### src/rtl/saradc_pkg.sv
// Shared types and constants for the SAR ADC sequencing controller.
// No logic; widths here bound the averaging range and accumulator size.
// No flow control of its own.
package saradc_pkg;

  localparam int ADC_W              = 10;
  localparam int AVG_MAX_LOG2       = 7;
  localparam int ACC_W              = 17;
  localparam int AVG_W              = 3;
  localparam int CNT_W              = AVG_MAX_LOG2 + 1;
  localparam int IVL_W              = 16;
  localparam int TIMEOUT_CYCLES_DEF = 4095;
  localparam int EN_LOW_CYCLES_DEF  = 2;

  typedef enum logic [2:0] {
    S_IDLE,
    S_CAL_REQ,
    S_CONV_REQ,
    S_ACCUM,
    S_EN_GAP,
    S_PUBLISH,
    S_WAIT
  } state_t;

  typedef struct packed {
    logic [AVG_W-1:0] avg_log2;
    logic [IVL_W-1:0] interval;
  } cfg_t;

  function automatic logic [CNT_W-1:0] batch_size(input logic [AVG_W-1:0] log2);
    batch_size = CNT_W'(1) << log2;
  endfunction

endpackage

### src/rtl/saradc_valid_sync.sv
// Brings the macro's asynchronous valid strobe into the clock domain and emits a one-cycle completion pulse.
// Latency: pulse appears 3 cycles after adc_valid rises (2 sync flops + edge register).
// No backpressure; a completion is a single-cycle event.
module saradc_valid_sync (
  input  logic clk,
  input  logic rst,
  input  logic adc_valid,
  output logic cvt_done
);

  logic sync1, sync2, sync2_d;

  always_ff @(posedge clk) begin
    if (rst) begin
      sync1    <= 1'b0;
      sync2    <= 1'b0;
      sync2_d  <= 1'b0;
      cvt_done <= 1'b0;
    end else begin
      sync1    <= adc_valid;
      sync2    <= sync1;
      sync2_d  <= sync2;
      cvt_done <= sync2 & ~sync2_d;
    end
  end

endmodule

### src/rtl/saradc_ctrl.sv
// Sequences calibration/conversion requests to the SAR ADC macro and averages 2^N results per batch.
// Latency: per conversion 1 + EN_LOW_CYCLES + 3 sync cycles plus macro time; data_valid rises the cycle after PUBLISH.
// Output is a single register: an unread result is overwritten on the next batch and flagged as overrun.
module saradc_ctrl
  import saradc_pkg::*;
#(
  parameter int TIMEOUT_CYCLES = TIMEOUT_CYCLES_DEF,
  parameter int EN_LOW_CYCLES  = EN_LOW_CYCLES_DEF
) (
  input  logic             wb_clk_i,
  input  logic             wb_rst_i,
  input  logic             start,
  input  logic             continuous,
  input  logic             cal_req,
  input  logic [AVG_W-1:0] avg_log2,
  input  logic [IVL_W-1:0] interval,
  input  logic             clr_err,
  output logic             adc_en,
  output logic             adc_cal,
  input  logic             adc_valid,
  input  logic [ADC_W-1:0] adc_result,
  output logic [ADC_W-1:0] data,
  output logic             data_valid,
  input  logic             data_ready,
  output logic             busy,
  output logic             overrun,
  output logic             timeout_err
);

  localparam int TMO_W = $clog2(TIMEOUT_CYCLES + 1);
  localparam int GAP_W = $clog2(EN_LOW_CYCLES + 1);

  state_t           state, state_nxt;
  cfg_t             cfg;
  logic [ACC_W-1:0] acc;
  logic [CNT_W-1:0] samp_cnt;
  logic [TMO_W-1:0] tmo_cnt;
  logic [GAP_W-1:0] gap_cnt;
  logic [IVL_W-1:0] int_cnt;
  logic             cvt_done;
  logic             tmo_hit;
  logic             in_req;

  saradc_valid_sync u_valid_sync (
    .clk       (wb_clk_i),
    .rst       (wb_rst_i),
    .adc_valid (adc_valid),
    .cvt_done  (cvt_done)
  );

  assign busy   = (state != S_IDLE);
  assign in_req = (state == S_CAL_REQ) || (state == S_CONV_REQ);

  always_comb begin
    state_nxt = state;
    tmo_hit   = 1'b0;
    case (state)
      S_IDLE: begin
        if (start) state_nxt = cal_req ? S_CAL_REQ : S_CONV_REQ;
      end
      S_CAL_REQ, S_CONV_REQ: begin
        // A completion arriving on the last allowed cycle still counts.
        if (cvt_done) begin
          state_nxt = (state == S_CAL_REQ) ? S_EN_GAP : S_ACCUM;
        end else if (tmo_cnt == TMO_W'(TIMEOUT_CYCLES - 1)) begin
          tmo_hit   = 1'b1;
          state_nxt = S_IDLE;
        end
      end
      S_ACCUM: begin
        state_nxt = (samp_cnt + CNT_W'(1) == batch_size(cfg.avg_log2)) ? S_PUBLISH : S_EN_GAP;
      end
      S_EN_GAP: begin
        if (gap_cnt == GAP_W'(EN_LOW_CYCLES - 1)) state_nxt = S_CONV_REQ;
      end
      S_PUBLISH: begin
        if (!continuous)               state_nxt = S_IDLE;
        else if (cfg.interval != '0)   state_nxt = S_WAIT;
        else                           state_nxt = S_EN_GAP;
      end
      S_WAIT: begin
        if (!continuous)                                state_nxt = S_IDLE;
        else if (int_cnt == cfg.interval - IVL_W'(1))   state_nxt = S_EN_GAP;
      end
      default: state_nxt = S_IDLE;
    endcase
  end

  always_ff @(posedge wb_clk_i) begin
    if (wb_rst_i) begin
      state       <= S_IDLE;
      cfg         <= '0;
      acc         <= '0;
      samp_cnt    <= '0;
      tmo_cnt     <= '0;
      gap_cnt     <= '0;
      int_cnt     <= '0;
      adc_en      <= 1'b0;
      adc_cal     <= 1'b0;
      data        <= '0;
      data_valid  <= 1'b0;
      overrun     <= 1'b0;
      timeout_err <= 1'b0;
    end else begin
      state <= state_nxt;
      // Pins are registered from the next state so they toggle glitch-free with the FSM.
      adc_en  <= (state_nxt == S_CAL_REQ) || (state_nxt == S_CONV_REQ);
      adc_cal <= (state_nxt == S_CAL_REQ);

      if (state == S_IDLE && start) cfg <= '{avg_log2: avg_log2, interval: interval};

      tmo_cnt <= in_req              ? tmo_cnt + 1'b1 : '0;
      gap_cnt <= (state == S_EN_GAP) ? gap_cnt + 1'b1 : '0;
      int_cnt <= (state == S_WAIT)   ? int_cnt + 1'b1 : '0;

      if (state == S_ACCUM) begin
        acc      <= acc + ACC_W'(adc_result);
        samp_cnt <= samp_cnt + 1'b1;
      end else if (state == S_PUBLISH || tmo_hit) begin
        acc      <= '0;
        samp_cnt <= '0;
      end

      if (state == S_PUBLISH) begin
        data       <= ADC_W'(acc >> cfg.avg_log2);
        data_valid <= 1'b1;
      end else if (data_ready) begin
        data_valid <= 1'b0;
      end

      // Error events are applied after the clear so they win a same-cycle clr_err.
      if (clr_err) overrun <= 1'b0;
      if (state == S_PUBLISH && data_valid && !data_ready) overrun <= 1'b1;

      if (clr_err) timeout_err <= 1'b0;
      if (tmo_hit) timeout_err <= 1'b1;
    end
  end

endmodule

### config.mk
export PLATFORM = ihp-sg13g2
export DESIGN_NAME = saradc_ctrl
export DESIGN_NICKNAME = d
export VERILOG_FILES = /design/src/rtl/saradc_pkg.sv /design/src/rtl/saradc_valid_sync.sv /design/src/rtl/saradc_ctrl.sv
export SDC_FILE = /design/constraint.sdc
export NUM_CORES = 1
export LEC_CHECK = 0
export BUFFER_PORTS_ARGS = -buffer_cell sg13g2_buf_2
export CORE_ASPECT_RATIO = 1.75
export CORE_MARGIN = 20
export CORE_UTILIZATION = 55
export CTS_CLUSTER_SIZE = 6
export DETAILED_ROUTE_END_ITERATION = 12
export MAX_ROUTING_LAYER = Metal4
export PLACE_DENSITY = 0.75
export SLEW_MARGIN = 10
export SYNTH_ARGS = -nofsm -noshare
export SYNTH_HDL_FRONTEND = slang
export SYNTH_SLANG_ARGS = --single-unit
### constraint.sdc
create_clock -name wb_clk_i -period 4.46 [get_ports wb_clk_i]
set_input_delay 0.223 -clock wb_clk_i [delete_from_list [all_inputs] [get_ports wb_clk_i]]
set_output_delay 0.223 -clock wb_clk_i [all_outputs]
set_load 0.01 [all_outputs]
Word-level counts from Yosys, hierarchy flattened
Cells that the tools add are included.

cells by class
  shifts and indexed selects = 2
  bitwise gates (word level) = 5
  $add $sub $neg = 6
  mux-type cells = 24
  reductions and logical operators = 18
  equality and inequality tests = 12

operators by type and width
  cell                                                 count
  two-way mux 17 bit                                   2
  two-way mux 3 bit                                    8
  case mux 3 bit (6 select lines)                      1
  adder 17 x 10 -> 17 bit                              1
  right shift 17 x 3 -> 10 bit                         1
  adder 16 x 1 -> 16 bit (second input constant)       1
  == test 16 bit                                       1
  two-way mux 8 bit                                    2
  nonzero test 16 bit                                  1
  subtractor 16 x 1 -> 16 bit (second input constant)  1
  adder 12 x 1 -> 12 bit (second input constant)       1
  == test 12 bit (second input constant)               1
  == test 3 x 2 -> 1 bit (second input constant)       3
  == test 3 bit (second input constant)                3
  two-way mux 1 bit                                    9
  adder 8 x 1 -> 8 bit (second input constant)         1
  == test 8 bit                                        1
  nonzero test 2 bit                                   4
  OR reduction 2 bit                                   4
  << shifter 1 x 3 -> 8 bit (first input constant)     1
  == test 3 x 1 -> 1 bit (second input constant)       2
  two-way mux 2 bit                                    2
  NOT 1 bit                                            4
  logical AND 1 bit                                    3
  other kinds (7)                                      9

storage, ports and cells
  word-level logic and storage cells = 85
  output and inout bits = 16
  bits in registers = 96

Longest topological paths before layout
Gate-level depths: netlist of run 1.

  word-level depth = 7
  mapped depth = 10
  depth with buffers taken out = 8

Modules after synthesis
A second synthesis of run 1 with hierarchy kept.

unflattened totals
  cell total of the unflattened synthesis = 769
  area, all modules = 11430.2 um^2

modules (own cells, without submodules)
  module             cells an instance  sequential area each (um^2)  times used  area each (um^2)
  saradc_ctrl        760                4507.0                       1           11187.1
  saradc_valid_sync  9                  196.0                        1           243.1

Least setup slack after synthesis of run 1
OpenSTA, ideal clock, no wires.

  kind = reg-to-reg
  start = register cfg[6] (netlist name)
  end = register adc_en
  slack = 2.981 ns
  clock period less this slack = 1.479 ns
  arrival time = 1.360 ns
  setup time = 0.119 ns
  cell stages (with the launch flop) = 11
  cell sequence = dfrbpq_1 -> buf_8 -> nor4_1 -> nand4_1 -> buf_4 -> nor3_2 -> mux2_1 -> a221oi_1 -> a21o_1 -> xnor2_1 -> nor2_1

on the way
  cells in the longest elaborated chain, start to end = 7

RTL lines
  what                                                              line                source
  start: declaration                                                saradc_ctrl.sv:34   cfg_t cfg;
  start signal: assignment                                          saradc_ctrl.sv:110  if (state == S_IDLE && start) cfg <= '{avg_log2: avg_log2, interval: interval};
  subtractor 16 x 1 -> 16 bit                                       saradc_ctrl.sv:83   else if (int_cnt == cfg.interval - IVL_W'(1)) state_nxt = S_EN_GAP;
  == test 16 bit                                                    saradc_ctrl.sv:83
  two-way mux 3 bit                                                 saradc_ctrl.sv:83
  two-way mux 3 bit                                                 saradc_ctrl.sv:82   if (!continuous) state_nxt = S_IDLE;
  case mux 3 bit (6 select lines) *                                 saradc_ctrl.sv:57   case (state)
  == test 3 x 1 -> 1 bit or == test 3 x 2 -> 1 bit (tied branches)  saradc_ctrl.sv:107  adc_en <= (state_nxt == S_CAL_REQ) || (state_nxt == S_CONV_REQ);
  logical OR 1 bit *                                                saradc_ctrl.sv:107
  end signal: assignment                                            saradc_ctrl.sv:107
  end: declaration                                                  saradc_ctrl.sv:18   output logic adc_en,

Every way passes the cells marked *; elsewhere a longest branch is shown, timed or not.
A chain may end at the register's enable or synchronous reset.

Final worst setup path of run 1
  start = register tmo_cnt[3]
  end = register samp_cnt[4]

on the way
  cells in the longest elaborated chain, start to end = 6

RTL lines
  what                          line                source
  start: declaration            saradc_ctrl.sv:37   logic [TMO_W-1:0] tmo_cnt;
  start signal: assignment      saradc_ctrl.sv:112  tmo_cnt <= in_req ? tmo_cnt + 1'b1 : '0;
  == test 12 bit                saradc_ctrl.sv:65   end else if (tmo_cnt == TMO_W'(TIMEOUT_CYCLES - 1)) begin
  two-way mux 1 bit             saradc_ctrl.sv:65
  two-way mux 1 bit             saradc_ctrl.sv:63   if (cvt_done) begin
  two-way mux 1 bit             saradc_ctrl.sv:57
  logical OR 1 bit              saradc_ctrl.sv:119  end else if (state == S_PUBLISH || tmo_hit) begin
  nonzero test 2 bit (no line)  n/a
  end signal: assignment        saradc_ctrl.sv:118  samp_cnt <= samp_cnt + 1'b1;
  end: declaration              saradc_ctrl.sv:36   logic [CNT_W-1:0] samp_cnt;

Every way passes these cells.

==> metrics.md, run 1 <==
| Metric | Value |
|---|---|
| Number of I/O pins | `between 50 and 60` |
| GRT overflow | `0` |
| All-Layer GR Usage | `around 13%` |
| Area growth from synthesis to layout | `14.4%` |
| Max-fanout violation count | `1` |
| Warnings from Yosys | `1` |
| Worst r2r src | `tmo_cnt[3]` |
| First-pass GRT wire length | `~35 mm` |
| CTS tree | `built` |
| DRT antenna net count | `0` |
| Status | `finished, violations left` |
| DR pass1 iterations | `5` |
| R2R cell count | `8` |
| Worst Hold Launch | `adc_valid` |
| CP startpoint kind | `flip-flop` |
| Initial antenna violation count | `0` |
| Clk Latency, worst-skew pair | `around 0.3 ns` |
| Num rows | `slightly below 50` |
| Worst hold stages | `2` |
| TAP cells | `0` |
| Placed cell count | `approximately 900` |
| Crit path launch | `tmo_cnt[3]` |
| H-tree depth | `4` |
| Ys flop type | `dfrbpq_1` |
| CP Class | `reg2reg` |
| Crit-path leading delay family | `simple AND/OR/NAND/NOR gates` |
| Worst Path Max Fanout | `8` |
| Final worst-path cycle share | `between 40% and 50%` |
| Vias | `about 5600` |
| Worst Path Required | `roughly 4.6 ns` |
| Root buf cell | `buf_8` |
| Post-synthesis sequential area ratio | `roughly two fifths` |
| Layout cell share with drive strength beyond 1 | `8.21%` |
| Fin. Hold Viols | `0` |
| Num CTS Buffers | `17` |
| WP buf/inv | `1` |
| Kind of end point of the critical path | `flip-flop` |
| Metal2 WL | `approximately 14 mm` |
| Setup Skew | `about 0.0076 ns` |
| Hold EP | `u_valid_sync.sync1` |
| Synth unique cells | `35` |
| Clk sink count | `96` |
| Final non-filler cell area | `0.0130 sq mm` |
| Die ar. | `between 0.03 and 0.04 sq mm` |
| DRT iter0 DRCs | `~390` |
| Slew @ Worst Pin | `a little under 0.5 ns` |
| Worst path max stage delay | `0.34 ns` |
| Routed wl Metal4 | `1.23 mm` |
| Wire length on Metal3 | `7.32 mm` |
| MaxCap Viol Count | `0` |
| # Post-CTS Setup Buffers | `0` |
| Drc violations | `0` |
| DR vias/cell | `around 6` |
| Setup TNS | `0 ns` |
| FF-to-FF End | `samp_cnt[4]` |
| Max_slew headroom | `about four fifths` |
| Lkg Pwr | `approximately 500 nW` |
| Clock buffer depth | `2` |
| Cell Area, Placed | `0.0123 sq mm` |
| Post-Route WL | `roughly 22 mm` |
| Die H | `230 um` |
| Power Dens Cells | `about 170 mW/mm^2` |
| RSZ-0062 raised after global routing | `no` |
| IO Port Bufs | `52` |
| Synthesized area | `around 0.011 sq mm` |
| Largest net degree at the start of global routing | `17` |
| Finished Core Util | `between 60% and 70%` |
| Setup violators final | `0` |
| Syn_area_per_cell | `between 10 and 15 sq um` |
| Min cycle time layout | `~1.8 ns` |
| CP max-delay cell | `a221oi_1` |
| Worst hold path type | `in2reg` |
| Overall die width | `between 100 and 150 um` |
| Net count reported at finish | `952` |
| Fillers | `between 1000 and 1500` |
| Synth Register Bits | `between 90 and 100` |
| ANT cells | `0` |
| Failing checks | `max-fanout violations` |
| Fmax | `approximately 560 MHz` |
| WP data arrival | `approximately 2.0 ns` |
| Mapped Cells | `roughly 770` |
| Slew Limit Fails | `0` |
| # hold bufs at CTS | `0` |
| Wire per inst | `approximately 24 um` |
| Reg clk slew, reported paths | `approximately 0.03 ns` |
| CORE AREA | `approximately 0.02 sq mm` |
| WP depth | `8` |
| Final std cells w/o fill | `approximately 900` |
| Initial Util | `56.6%` |
| Peak VDD IR | `about 2.6 mV` |
| Reg2reg setup slack | `roughly 2.7 ns` |
| GPL Wtd Cong | `about 0.65` |
| Top Layer Used | `Metal4` |
| Resized cells post-CTS | `0` |
| Vias in the first global route | `approximately 5200` |
| CP cell instances | `nand4_1 > nor4_2 > nand3_1 > a221oi_1 > buf_1 > o21ai_1 > a22oi_1 > nor2_1` |
| Hpwl dp | `18.1 mm` |
[power by group]
part	internal (W)	switching, W	total, W
Clock	0.000537	0.000255	0.000792
Combinational	0.0000806	0.000103	0.000184
Sequential	0.00119	0.0000179	0.00121
Total	0.00181	0.000375	0.00219
[state kept, by name (all words and copies together), names as in the netlist, 2 cells and up]
name and cells:
acc 17, gap_cnt 2, samp_cnt 8, state 3, tmo_cnt 12, int_cnt 16, data 10, cfg 19
[metrics by stage]
stage,hold slack [ns],setup WS [ns],power (W)
final,0.0726,2.66,0.00219
after global routing,0.0471,2.48,0.00225
after CTS,0.0563,2.64,0.00219
after detailed placement,0.232,2.67,0.00140
after global placement,0.223,2.76,0.00140
after floorplan,0.214,2.98,0.00136
[worst max path at each step]
stage | endpoint | slack (ns)
after detailed placement | samp_cnt[4] | 2.67
after global placement | samp_cnt[5] | 2.76
final | samp_cnt[4] | 2.66
after global routing | samp_cnt[4] | 2.48
after floorplan | adc_en | 2.98
after CTS | samp_cnt[4] | 2.64
[final cells by class]
type | instances | area [sq um] | area share [%]
flip-flops and latches | 96 | 4700 | 36.2
multi-input cells | 579 | 5910 | 45.5
clock buffers | 17 | 749 | 5.76
inverters | 34 | 185 | 1.42
repair buffers | 91 | 755 | 5.81
tie cells | 96 | 697 | 5.36
[layout by cell type (no fill, tap or decap), drive strengths merged]
master and n:
buf 108, nand2 104, dfrbpq 96, tiehi 96, nor2 94, a21oi 61, o21ai 46, inv 34
xor2 27, xnor2 26, mux2 25, nor3 23, nand3 20, nand2b 19, and2 19, nor2b 18
nor4 15, a22oi 14, nand4 13, a221oi 9, or2 8, a21o 7, or3 7, mux4 7
and4 6, nand3b 6, or4 4, and3 1
[per-layer routing]
layer,global-route usage (%),up-vias
Metal1,-,2885
Metal2,28.1,2483
Metal5,-,-
Metal4,0.150,0
Metal3,10.3,223
[synth_stat cells (20+ instances only)]
master      n  area share (%)
a21oi_1    60             4.8
buf_1      47             3.0
dfrbpq_1   96              41
inv_1      34             1.6
mux2_1     25             4.0
nand2_1   104             6.6
nand3_1    20             1.6
nor2_1     93             5.9
nor3_1     21             1.7
o21ai_1    46             3.7
xnor2_1    26             3.3
xor2_1     27             3.4
[cell families after synthesis]
| logic type | share of synthesized area, % |
|---|---|
| mux | 6.34 |
| simple gates | 27.1 |
| flops | 41.4 |
| other cells | 0.0638 |
| xor+xnor | 6.77 |
| compound gates | 11.9 |
| buf+inv | 6.56 |
(Power assumes the default switching activity.)
==> run 2, diff against run 1 <==
==> constraint.sdc (replaced) <==
create_clock -name wb_clk_i -period 1.8 [get_ports wb_clk_i]
set_input_delay 0.09 -clock wb_clk_i [delete_from_list [all_inputs] [get_ports wb_clk_i]]
set_output_delay 0.09 -clock wb_clk_i [all_outputs]
set_load 0.01 [all_outputs]
==> metrics.md, run 2 (same netlist as run 1, synthesis figures left out) <==
| Metric | Value |
|---|---|
| GPL Wtd Cong | `0.642 (-0.96%)` |
| Setup Skew | `0.0224 ns (+0.0148 ns)` |
| Most frequent cells in the layout | `104 x nand2_1, 96 x dfrbpq_1, 96 x tiehi, 93 x nor2_1, 60 x a21oi_1` |
| Clk Latency, worst-skew pair | `0.31 ns (about the same)` |
| Die ar. | `0.0342 sq mm (unchanged)` |
| Max reg flops | `19 (unchanged)` |
| Setup TNS | `0 ns (unchanged)` |
| Min cycle time layout | `1.64 ns (-0.165 ns)` |
| Hold slack final | `0.0412 ns (-0.0314 ns)` |
| Number of I/O pins | `53 (unchanged)` |
| CORE AREA | `0.0201 sq mm (unchanged)` |
| H-tree depth | `4 (unchanged)` |
| Biggest register | `cfg` |
| Worst path max stage delay | `0.27 ns (-0.07 ns)` |
| CP Class | `reg2reg` |
| Failing checks | `max-fanout violations` |
| Slew Limit Fails | `0 (unchanged)` |
| Status | `finished, violations left` |
| ANT cells | `0 (unchanged)` |
| Final worst-path cycle share | `90.9% (+50 points)` |
| First-pass GRT wire length | `35.7 mm (+3.0%)` |
| CP startpoint kind | `flip-flop` |
| MaxCap Viol Count | `0 (unchanged)` |
| Initial antenna violation count | `0 (unchanged)` |
| Drc violations | `0 (unchanged)` |
| Vias in the first global route | `5506 (+5.5%)` |
| Fmax | `611 MHz (+10%)` |
| Initial Util | `56.6% (unchanged)` |
| Worst Path Max Fanout | `7 (-1)` |
| Reg clk slew, reported paths | `0.03 ns (about the same)` |
| Overall die width | `149 um (unchanged)` |
| Slew @ Worst Pin | `0.560 ns (+0.0746 ns)` |
| Max_slew headroom | `77.7% (-3.0 points)` |
| Net count reported at finish | `981 (+3.0%)` |
| Post-Route WL | `22.4 mm (+1.4%)` |
| Lkg Pwr | `491 nW (-2.0%)` |
| Kind of end point of the critical path | `flip-flop` |
| TAP cells | `0 (unchanged)` |
| Die H | `230 um (unchanged)` |
| Area growth from synthesis to layout | `17.9%` |
| Most common cell after layout, fill and taps aside | `nand2_1` |
| Layout cell share with drive strength beyond 1 | `8.28% (+0.066 points)` |
| DR vias/cell | `6.03 (-1.5%)` |
| WP data arrival | `1.82 ns (-0.15 ns)` |
| Num CTS Buffers | `17 (unchanged)` |
| All-Layer GR Usage | `12.9% (+0.28 points)` |
| IO Port Bufs | `52 (unchanged)` |
| RSZ-0062 raised after global routing | `no` |
| Vias | `5681 (+1.6%)` |
| Worst hold path type | `in2reg` |
| Fin. Hold Viols | `0 (unchanged)` |
| CTS tree | `built` |
| Top flop regs | `cfg x19, acc x17, int_cnt x16` |
| Root buf cell | `buf_8` |
| Clock buffer depth | `2 (unchanged)` |
| DRT iter0 DRCs | `400 (+3.9%)` |
| Hpwl dp | `17.9 mm (-0.92%)` |
| DR pass1 iterations | `4 (-1)` |
| Largest net degree at the start of global routing | `17 (unchanged)` |
| Max-fanout violation count | `1 (unchanged)` |
| GRT overflow | `0 (unchanged)` |
| Peak VDD IR | `8.26 mV (+220%)` |
| Setup violators final | `0 (unchanged)` |
| Num rows | `49 (unchanged)` |
| CP cell instances | `nor4_2 > nand4_1 > nor3_2 > mux2_1 > a221oi_1 > a21o_1 > xnor2_1 > nor2_1` |
| Power Dens Cells | `407 mW/mm^2 (+140%)` |
| Clk sink count | `96 (unchanged)` |
| CP max-delay cell | `nand4_1` |
| Resized cells post-CTS | `0 (unchanged)` |
| Worst Path Required | `1.99 ns (-2.64 ns)` |
| Wire per inst | `23.8 um (-1.8%)` |
| DRT antenna net count | `0 (unchanged)` |
run 2: changes by cell type in the layout (fill, tap and decap cells not counted):
| cell | previous run | this run |
|---|---|---|
| buf_2 | 52 | 55 |
| dlygate4sd3_1 | 0 | 21 |
| buf_1 | 39 | 44 |
run 2: critical path: cells and delay by family, from the launching register on:
kind             cells  cell delay, ns
flip-flops           1            0.23
multiplexers         1            0.19
AND/OR/NAND/NOR      4            0.69
AO/OA/AOI/OAI        2            0.31
XOR/XNOR             1            0.10
run 2: stage by stage:
| step | setup WS (ns) | cell area, sq um | instances | utilization [%] | power [W] |
|---|---|---|---|---|---|
| finish | 0.165 | 13400 | 942 | 66.7 | 0.00546 |
| global route | 0.00198 | 13400 | 942 | 66.7 | 0.00565 |
| CTS | 0.123 | 13400 | 941 | 66.7 | 0.00548 |
| detailed placement | 0.144 | 12300 | 903 | 61.3 | 0.00349 |
| global placement | 0.214 | 12300 | 903 | 61.3 | 0.00347 |
| floorplan | 0.321 | 12100 | 868 | - | 0.00337 |
run 2: worst paths after layout:
kind         cells past startpoint  slack (ns)                    end                 start
max                              8        0.16                 adc_en                cfg[1]
min                              4        0.04            timeout_err               clr_err
max reg2reg                      8        0.16                 adc_en                cfg[1]
min reg2reg                      1        0.24  u_valid_sync.cvt_done  u_valid_sync.sync2_d
run 2: layout make-up:
type / count / area (sq um)
repair buffers: 120 / 1160
flip-flops and latches: 96 / 4700
multi-input cells: 579 / 5910
inverters: 34 / 185
clock buffers: 17 / 749
tie cells: 96 / 697
fillers: 983 / 6680
run 2: where the power goes:
group          internal (W)  switching [W]  total (W)
Sequential          0.00296      0.0000461    0.00300
Combinational      0.000229       0.000265   0.000494
Clock               0.00133       0.000631    0.00196
run 2: per-layer routing:
metal | wire length, um | vias to the layer above | global-route usage, % | part of all wire, %
Metal1 | - | 2935 | - | -
Metal2 | 13000 | 2506 | 27.8 | 58
Metal3 | 7600 | 240 | 10.8 | 34
Metal4 | 1770 | 0 | 0.668 | 7.9
Metal5 | 0 | - | - | 0
run 2: timing repair:
action,CTS,global route
hold buffers,21,0
endpoints found under the setup margin,0,6
endpoints found under the hold margin,23,0
setup buffers,0,1
==> run 3, diff against run 2 <==
--- a/config.mk
+++ b/config.mk
@@ -7,12 +7,12 @@
 export LEC_CHECK = 0
 export BUFFER_PORTS_ARGS = -buffer_cell sg13g2_buf_2
 export CORE_ASPECT_RATIO = 1.75
-export CORE_MARGIN = 20
-export CORE_UTILIZATION = 55
+export CORE_MARGIN = 17
+export CORE_UTILIZATION = 40
 export CTS_CLUSTER_SIZE = 6
 export DETAILED_ROUTE_END_ITERATION = 12
 export MAX_ROUTING_LAYER = Metal4
-export PLACE_DENSITY = 0.75
+export PLACE_DENSITY = 0.58
 export SLEW_MARGIN = 10
 export SYNTH_ARGS = -nofsm -noshare
 export SYNTH_HDL_FRONTEND = slang
==> metrics.md, run 3 (same netlist as run 1, synthesis figures left out) <==
| Metric | Value |
|---|---|
| Slew Limit Fails | `0 (unchanged)` |
| Final non-filler cell area | `0.0135 sq mm (+0.95%)` |
| DR vias/cell | `5.65 (-6.3%)` |
| Lkg Pwr | `937 nW (+91%)` |
| Fmax | `634 MHz (+3.7%)` |
| DR pass1 iterations | `5 (+1)` |
| GPL Wtd Cong | `0.632 (-1.5%)` |
| Number of I/O pins | `53 (unchanged)` |
| H-tree depth | `4 (unchanged)` |
| Hpwl dp | `17.8 mm (-0.72%)` |
| CORE AREA | `0.0278 sq mm (+38%)` |
| Psw | `0.000947 W (+0.54%)` |
| CP startpoint kind | `flip-flop` |
| Failing checks | `max-fanout violations` |
| Initial antenna violation count | `0 (unchanged)` |
| Clk sink count | `96 (unchanged)` |
| Setup violators final | `0 (unchanged)` |
| Reg power frac | `54.7% (-0.3 points)` |
| Max-fanout violation count | `1 (unchanged)` |
| Clock buffer depth | `2 (unchanged)` |
| Most common cell after layout, fill and taps aside | `nand2_1` |
| Setup Skew | `0.00740 ns (-0.0150 ns)` |
| Final worst-path cycle share | `87.6% (-3.2 points)` |
| Power Dens Cells | `404 mW/mm^2 (-0.75%)` |
| Logic pwr share | `9.3% (+0.3 points)` |
| Max_slew headroom | `84.0% (+6.3 points)` |
| Layout cell share with drive strength beyond 1 | `8.46% (+0.17 points)` |
| All-Layer GR Usage | `10.3% (-2.6 points)` |
| Num CTS Buffers | `17 (unchanged)` |
| RSZ-0062 raised after global routing | `no` |
| Clk pwr share | `36.0% (about the same)` |
| Crit path launch | `acc[1]` |
| Num rows | `58 (+18%)` |
| Post-Route WL | `22.3 mm (-0.46%)` |
| Slew @ Worst Pin | `0.401 ns (-0.159 ns)` |
| Kind of end point of the critical path | `flip-flop` |
| First-pass GRT wire length | `35.2 mm (-1.4%)` |
| Worst Hold Launch | `data_ready` |
| Min cycle time layout | `1.58 ns (-0.0578 ns)` |
| Die H | `257 um (+12%)` |
| Sw frac | `17.3% (+0.060 points)` |
| Largest net degree at the start of global routing | `17 (unchanged)` |
| Die ar. | `0.0415 sq mm (+21%)` |
| Worst r2r src | `acc[1]` |
| Reg clk slew, reported paths | `0.03 ns (about the same)` |
| Status | `finished, violations left` |
| TAP cells | `0 (unchanged)` |
| Clk Latency, worst-skew pair | `0.30 ns (about the same)` |
| Wire per inst | `23.3 um (-2.1%)` |
| Initial Util | `40.9% (-16 points)` |
| Cell Area, Placed | `0.0124 sq mm (+0.90%)` |
| Root buf cell | `buf_8` |
| Most frequent cells in the layout | `104 x nand2_1, 96 x dfrbpq_1, 96 x tiehi, 93 x nor2_1, 60 x a21oi_1` |
| WP data arrival | `1.75 ns (-0.07 ns)` |
| Overall die width | `161 um (+8.6%)` |
| CTS tree | `built` |
| DRT antenna net count | `0 (unchanged)` |
| Area growth from synthesis to layout | `19.1%` |
| Drc violations | `0 (unchanged)` |
| GRT overflow | `0 (unchanged)` |
| CP Class | `reg2reg` |
| Biggest register | `cfg` |
| MaxCap Viol Count | `0 (unchanged)` |
| ANT cells | `0 (unchanged)` |
| Int Power | `0.00452 W (+0.11%)` |
| Net count reported at finish | `997 (+1.6%)` |
| Fin. Hold Viols | `0 (unchanged)` |
| Vias | `5413 (-4.7%)` |
| Top flop regs | `cfg x19, acc x17, int_cnt x16` |
| Vias in the first global route | `5405 (-1.8%)` |
| Max reg flops | `19 (unchanged)` |
| Hold slack final | `0.0242 ns (-0.0171 ns)` |
| DRT iter0 DRCs | `253 (-37%)` |
| Worst Path Required | `1.98 ns (about the same)` |
| Setup TNS | `0 ns (unchanged)` |
| Worst Path Max Fanout | `8 (+1)` |
| Peak VDD IR | `13.2 mV (+59%)` |
| Worst hold path type | `in2reg` |
| IO Port Bufs | `52 (unchanged)` |
-- run 3: changes by cell type in the layout (fill, tap and decap cells not counted), sizes merged --
cell and change:
buf +16
-- run 3: path summary, 6_finish.rpt --
check,endpoint,slack [ns],cells after the start
worst min register to register,u_valid_sync.cvt_done,0.24,1
worst max register to register,acc[12],0.22,8
worst max-delay path,acc[12],0.22,8
worst min-delay path,data_valid,0.02,3
-- run 3: routing by layer --
layer   wire [um]  vias up  GRT usage, %
Metal1          -     2964             -
Metal2      13500     2345          21.2
Metal5          0        -             -
Metal3       8280      104          9.74
Metal4        537        0             0
-- run 3: cell type report --
| type | count | area (sq um) |
|---|---|---|
| multi-input cells | 579 | 5910 |
| inverters | 34 | 185 |
| clock buffers | 17 | 749 |
| fillers | 1723 | 14200 |
| tie cells | 96 | 697 |
| flip-flops and latches | 96 | 4700 |
| repair buffers | 136 | 1290 |
-- run 3: stage by stage --
stage | setup slack, ns | total power, W | utilization, % | instances
6_report | 0.222 | 0.00547 | 48.7 | 958
5_1_grt | 0.0378 | 0.00565 | 48.7 | 958
4_1_cts | 0.100 | 0.00551 | 48.6 | 955
3_5_place_dp | 0.132 | 0.00349 | 44.7 | 917
3_3_place_gp | 0.191 | 0.00349 | 44.7 | 917
2_1_floorplan | 0.321 | 0.00337 | - | 868
-- run 3: power by group through the flow --
stage                     Sequential (W)  Combinational, W  Clock, W
final                            0.00299          0.000506   0.00197
after global routing             0.00300          0.000562   0.00209
after global placement           0.00302          0.000472         0
after detailed placement         0.00302          0.000473         0
after CTS                        0.00299          0.000503   0.00201
after floorplan                  0.00300          0.000363         0
-- run 3: critical path, cell delays in order (launching register included) --
cell,delay [ns]
dfrbpq_1,0.21
a22oi_1,0.10
o21ai_1,0.19
a21oi_1,0.13
or2_1,0.18
a221oi_1,0.19
nor3_2,0.13
nor3_1,0.13
mux2_1,0.19
-- run 3: what timing repair did --
action | CTS | global route
resized for setup | 0 | 1
setup endpoints to repair | 0 | 9
hold buffers | 21 | 0
hold endpoints to repair | 21 | 0
setup buffers | 0 | 3
